===== config.mk =====
export PLATFORM = ihp-sg13g2
export DESIGN_NAME = instr_fetch_unit
export DESIGN_NICKNAME = d
export VERILOG_FILES = /design/src/rtl/instr_fetch_unit.sv
export SDC_FILE = /design/constraint.sdc
export NUM_CORES = 1
export LEC_CHECK = 0
export BUFFER_PORTS_ARGS = -buffer_cell sg13g2_buf_2
export CAP_MARGIN = 5
export CORE_MARGIN = 30
export CORE_UTILIZATION = 44
export CTS_CLUSTER_SIZE = 4
export DETAILED_ROUTE_END_ITERATION = 8
export GPL_ROUTABILITY_DRIVEN = 0
export PLACE_DENSITY = 0.79
export REMOVE_ABC_BUFFERS = 1
export SYNTH_ARGS = -nofsm -noshare
export SYNTH_HDL_FRONTEND = slang
export SYNTH_SLANG_ARGS = --single-unit

===== constraint.sdc =====
create_clock -name clk01 -period 1.75 [get_ports clk01]
set_clock_uncertainty 0.1 [all_clocks]
set_input_delay 0.2625 -clock clk01 [delete_from_list [all_inputs] [get_ports clk01]]
set_output_delay 0.2625 -clock clk01 [all_outputs]
set_load 0.02 [all_outputs]

===== src/rtl/instr_fetch_unit.sv =====
// RV32I fetch stage: PC, req/ack instruction fetch, instruction register and field slicing.
// Optional build macro IFU_ILLEGAL_CHECK_EN adds an opcode legality check and the illegal01 output.
module instr_fetch_unit #(
    parameter int unsigned      XLEN           = 32,
    parameter logic [XLEN-1:0]  RESET_PC       = '0,
    parameter int unsigned      TIMEOUT_CYCLES = 15
) (
    input  logic            clk01,
    input  logic            rst01,
    output logic            imemReq01,
    output logic [XLEN-1:0] imemAddr01,
    input  logic            imemAck01,
    input  logic [XLEN-1:0] imemData01,
    input  logic            stall01,
    input  logic            brTaken01,
    input  logic [XLEN-1:0] brTarget01,
    output logic            instValid01,
    output logic [XLEN-1:0] inst01,
    output logic [XLEN-1:0] pc01,
    output logic [XLEN-1:0] pcPlus4_01,
    output logic [6:0]      opcode01,
    output logic [2:0]      funt3_01,
    output logic [6:0]      funt7_01,
    output logic [4:0]      rs1_01,
    output logic [4:0]      rs2_01,
    output logic [4:0]      rd01,
`ifdef IFU_ILLEGAL_CHECK_EN
    output logic            illegal01,
`endif
    output logic            fault01
);

    typedef enum logic [1:0] {
        FETCH = 2'd0,
        WAIT  = 2'd1,
        EXEC  = 2'd2,
        FAULT = 2'd3
    } state_e;

    localparam logic [XLEN-1:0] NOP     = XLEN'(32'h0000_0013);
    localparam logic [XLEN-1:0] FOUR    = XLEN'(4);
    localparam logic [XLEN-1:0] BIT0_N  = ~XLEN'(1);
    localparam logic [7:0]      TO_LAST = 8'(TIMEOUT_CYCLES - 1);

    state_e          state_q, state_d;
    logic [XLEN-1:0] pc_q, pc_d;
    logic [XLEN-1:0] inst_q, inst_d;
    logic [7:0]      cnt_q, cnt_d;
    logic [XLEN-1:0] tgt;
    logic            bad_inst;

    always_ff @(posedge clk01 or posedge rst01) begin
        if (rst01) begin
            state_q <= FETCH;
            pc_q    <= RESET_PC;
            inst_q  <= NOP;
            cnt_q   <= '0;
        end else begin
            state_q <= state_d;
            pc_q    <= pc_d;
            inst_q  <= inst_d;
            cnt_q   <= cnt_d;
        end
    end

`ifdef IFU_ILLEGAL_CHECK_EN
    always_comb begin
        bad_inst = 1'b1;
        if (inst_q[1:0] == 2'b11) begin
            unique case (inst_q[6:0])
                7'b0110011, 7'b0010011, 7'b0000011,
                7'b1100011, 7'b1101111, 7'b0100011,
                7'b1100111, 7'b0110111, 7'b0010111:
                    bad_inst = 1'b0;
                default: bad_inst = 1'b1;
            endcase
        end
    end
    assign illegal01 = (state_q == EXEC) && bad_inst;
`else
    assign bad_inst = 1'b0;
`endif

    // bit 0 of a redirect is always dropped; bit 1 set is a misaligned fault
    assign tgt = brTaken01 ? (brTarget01 & BIT0_N) : (pc_q + FOUR);

    always_comb begin
        state_d = state_q;
        pc_d    = pc_q;
        inst_d  = inst_q;
        cnt_d   = cnt_q;
        unique case (state_q)
            FETCH: begin
                cnt_d = '0;
                if (imemAck01) begin
                    inst_d  = imemData01;
                    state_d = EXEC;
                end else begin
                    state_d = WAIT;
                end
            end
            WAIT: begin
                if (imemAck01) begin
                    inst_d  = imemData01;
                    cnt_d   = '0;
                    state_d = EXEC;
                end else if (cnt_q == TO_LAST) begin
                    state_d = FAULT;
                end else begin
                    cnt_d = cnt_q + 8'd1;
                end
            end
            EXEC: begin
                if (bad_inst) begin
                    state_d = FAULT;
                end else if (!stall01) begin
                    if (tgt[1]) begin
                        state_d = FAULT;
                    end else begin
                        pc_d    = tgt;
                        state_d = FETCH;
                    end
                end
            end
            FAULT: begin
                state_d = FAULT;
            end
            default: state_d = FAULT;
        endcase
    end

    // gating with rst01 drops an in-flight request the moment reset rises
    assign imemReq01   = !rst01 && ((state_q == FETCH) || (state_q == WAIT));
    assign imemAddr01  = pc_q;
    assign instValid01 = (state_q == EXEC);
    assign fault01     = (state_q == FAULT);
    assign inst01      = inst_q;
    assign pc01        = pc_q;
    assign pcPlus4_01  = pc_q + FOUR;
    assign opcode01    = inst_q[6:0];
    assign funt3_01    = inst_q[14:12];
    assign funt7_01    = inst_q[31:25];
    assign rs1_01      = inst_q[19:15];
    assign rs2_01      = inst_q[24:20];
    assign rd01        = inst_q[11:7];

endmodule

==> reports/summary.txt <==
Worst R2R Setup Slack: -0.04 ns
Detailed Route Iter0 Violations: 325
Area leader, netlist: dfrbpq_1
Initial antenna violation count: 0
Critical Path Sink Type: output pin
Worst slew margin: 89.05%
Avg Cell Area, Syn: 15.58 um^2
Residual DRC count: 0
Minimum clock period: 1.841 ns
Die H: 193.7 um
Hold WS: 0.02892 ns
Nets: 906
GRT busiest layer: Metal2
Area Overhead vs Synth: 44.19%
Max-Cap Viols: 0
R2R Path Start: imemAddr01[21]
Gr usage total: 8.457%
Clock root buffer: buf_4
CTS H-Tree Depth: 4
GRT overflow: 0
FMAX: 0.5431 GHz
Pwr per Cell Area: 773.5 mW/mm^2
Share of post-route cells with drive strength above 1: 37.37%
Arrival time worst endpoint: 1.48 ns
R2r worst-path depth: 14
Worst VDD drop: 7.965 mV
Max-fanout violation count: 1
Vias/cell: 5.801
Metal3 Resource Use GR: 12.90%
Core area: 0.01765 mm^2
Clock Path Buffers: 2
Seq cells post-synth: 72
# IOs: 232
Critical Path RT: 1.39 ns
Setup TNS: -0.7327 ns
Reg2Reg Capture Point: imemAddr01[27]
Hold WC Path Type: primary input to register
Finished Layout Cells: 843
WL/cell: 30.95 um
Worst skew pair latency: 0.33 ns
Leakage: 492.7 nW
Worst-Margin Slew: 0.2745 ns
Crit path from: imemAddr01[21]
Die Wd: 193.7 um
Synthesis Warnings: 1
Synth area leaders: dfrbpq_1, buf_1, mux2_1
Initial DRT Pass Iterations: 4
Critical Setup Path Class: register to output pin
CTS Buf Count: 17
GR Metal2 Demand/Resource: 21.72%
GR Util Metal4: 0.2168%
Antenna diodes: 0
HPWL Detailed: 19,360 um
Run status: complete, but fails checks
Critical Path End: pcPlus4_01[27]
Clock Sinks: 72
First-pass GRT wire length: 34,660 um
Remaining antenna violation count: 0
N_taps: 0
Vias in the first global route: 4,547
Die area: 0.03753 mm^2
Area post-placement: 0.009703 mm^2
Worst-path fanout max: 5
Final Setup Violations: 19
Post-synthesis sequential area ratio: 44.84%
RSZ-0062 raised after global routing: yes
Top cell type's share of synthesized area: 44.84%
PortBufs: 224
Period utilisation layout: 105.2%
WL final: 26,090 um
# placed instances: 708
TritonCTS clock tree: done
Worst-path clk slew: 0.03 ns
Final hold violation count: 0
Pins Over Slew Limit: 0
Largest net degree at the start of global routing: 17
Failing checks: fanout limit, setup timing
Initial Util: 44.56%
Synth Cell Area: 0.007867 mm^2
Vias: 4,890
Pre-CTS setup slack: -0.002703 ns
Synth Instances: 505
Cell Rows: 35
Number of library cell types mapped by synthesis: 33
Final worst slack: -0.09118 ns
Fin area: 0.01134 mm^2
Critical path startpoint category: register
## cells in the final DEF, fill, tap and decap left out, types with 23 or more instances in the layout
master | Yosys | final
buf_1 | 90 | 126
buf_2 | 5 | 254
buf_8 | 5 | 23
dfrbpq_1 | 72 | 60
inv_1 | 31 | 38
mux2_1 | 32 | 32
nand2_1 | 32 | 29
o21ai_1 | 43 | 43
xnor2_1 | 29 | 29
## registers in the layout, summed over array words and instances, names as in the netlist
name and cells:
cnt_q 8, imemAddr01 30, inst01 32, state_q 2
## repair_timing
item                                    CTS  global route
hold endpoints to repair                  3            14
setup buffers                            83            24
endpoints found under the setup margin   25            28
hold buffers                              3            14
pin swaps                                35            28
gates resized for setup                  38            16
## synthesized netlist by cell type
library cell  instances
tielo                 1
buf_2                 5
and3_1                1
or4_1                 4
nor2b_1               2
nand2b_1             14
dfrbpq_1             72
buf_4                 1
nand4_1              20
nand3_1              22
nor2_1               24
nor3_1                8
o21ai_1              43
xor2_1                5
or4_2                 1
a221oi_1              1
nor3_2                3
nor4_1                6
buf_1                90
or3_2                 1
nand3b_1              1
or2_1                 2
a21o_1               11
mux2_1               32
nor4_2                2
and2_1                6
nand2_1              32
buf_8                 5
xnor2_1              29
a21oi_1               5
a22oi_1              22
and4_1                3
inv_1                31
## kinds of logic (layout without fill, tap and decap cells)
kind of cell	after synthesis	count (layout)	synth area share, %
AOI/OAI and AO/OA	82	82	10.53
xor gates and xnor gates	34	34	6.274
buffers and inverters	132	465	12.71
DFF	72	72	44.84
muxes	32	32	7.381
other	1	6	0.09226
and+or+nand+nor	152	152	18.18
## report_power, final
| group | switching, W | internal (W) |
|---|---|---|
| combinational | 0.00244 | 0.00161 |
| clock | 0.000458 | 0.000702 |
| sequential | 0.000412 | 0.00316 |
## stage by stage
stage               power [W]  utilization, %
CTS                  0.008662           62.22
global placement     0.007207           54.92
floorplan            0.005407               -
finish               0.008774           64.25
detailed placement   0.007285           54.96
global route         0.009181           64.25
## layout make-up
cell class                      instances  area, um^2
Inverter                               31       170.6
Clock buffer                           17       391.9
Multi-Input combinational cell        300        3411
Fill cell                             828        6310
Sequential cell                        72        3549
Timing Repair Buffer                  409        3734
Tie cell                                6       43.55
Clock inverter                          8       43.55
## worst min path at each step
stage / slack, ns / start / cells after the start / end
4_1_cts: 0.0003 / imemData01[9] / 2 / inst01[9]
6_report: 0.03 / imemData01[7] / 2 / inst01[7]
3_5_place_dp: 0.18 / inst01[0] / 2 / inst01[0]
5_1_grt: -0.002 / imemData01[14] / 2 / inst01[14]
3_3_place_gp: 0.18 / inst01[1] / 2 / inst01[1]
2_1_floorplan: 0.16 / inst01[0] / 2 / inst01[0]
## worst max-delay path, stage by stage, from the launching register on
cell and delay [ns]:
dfrbpq_1 0.23, nand3_1 0.11, buf_1 0.11, buf_1 0.12, nor2_1 0.12, nand4_1 0.14
buf_2 0.12, xnor2_1 0.09, buf_2 0.11
## metal layers
metal | vias to the layer above | wire length (um)
Metal5 | - | 12
Metal1 | 2391 | -
Metal4 | 2 | 1062
Metal3 | 198 | 11070
Metal2 | 2299 | 13940
No activity file was read; power rests on OpenSTA's default activity.
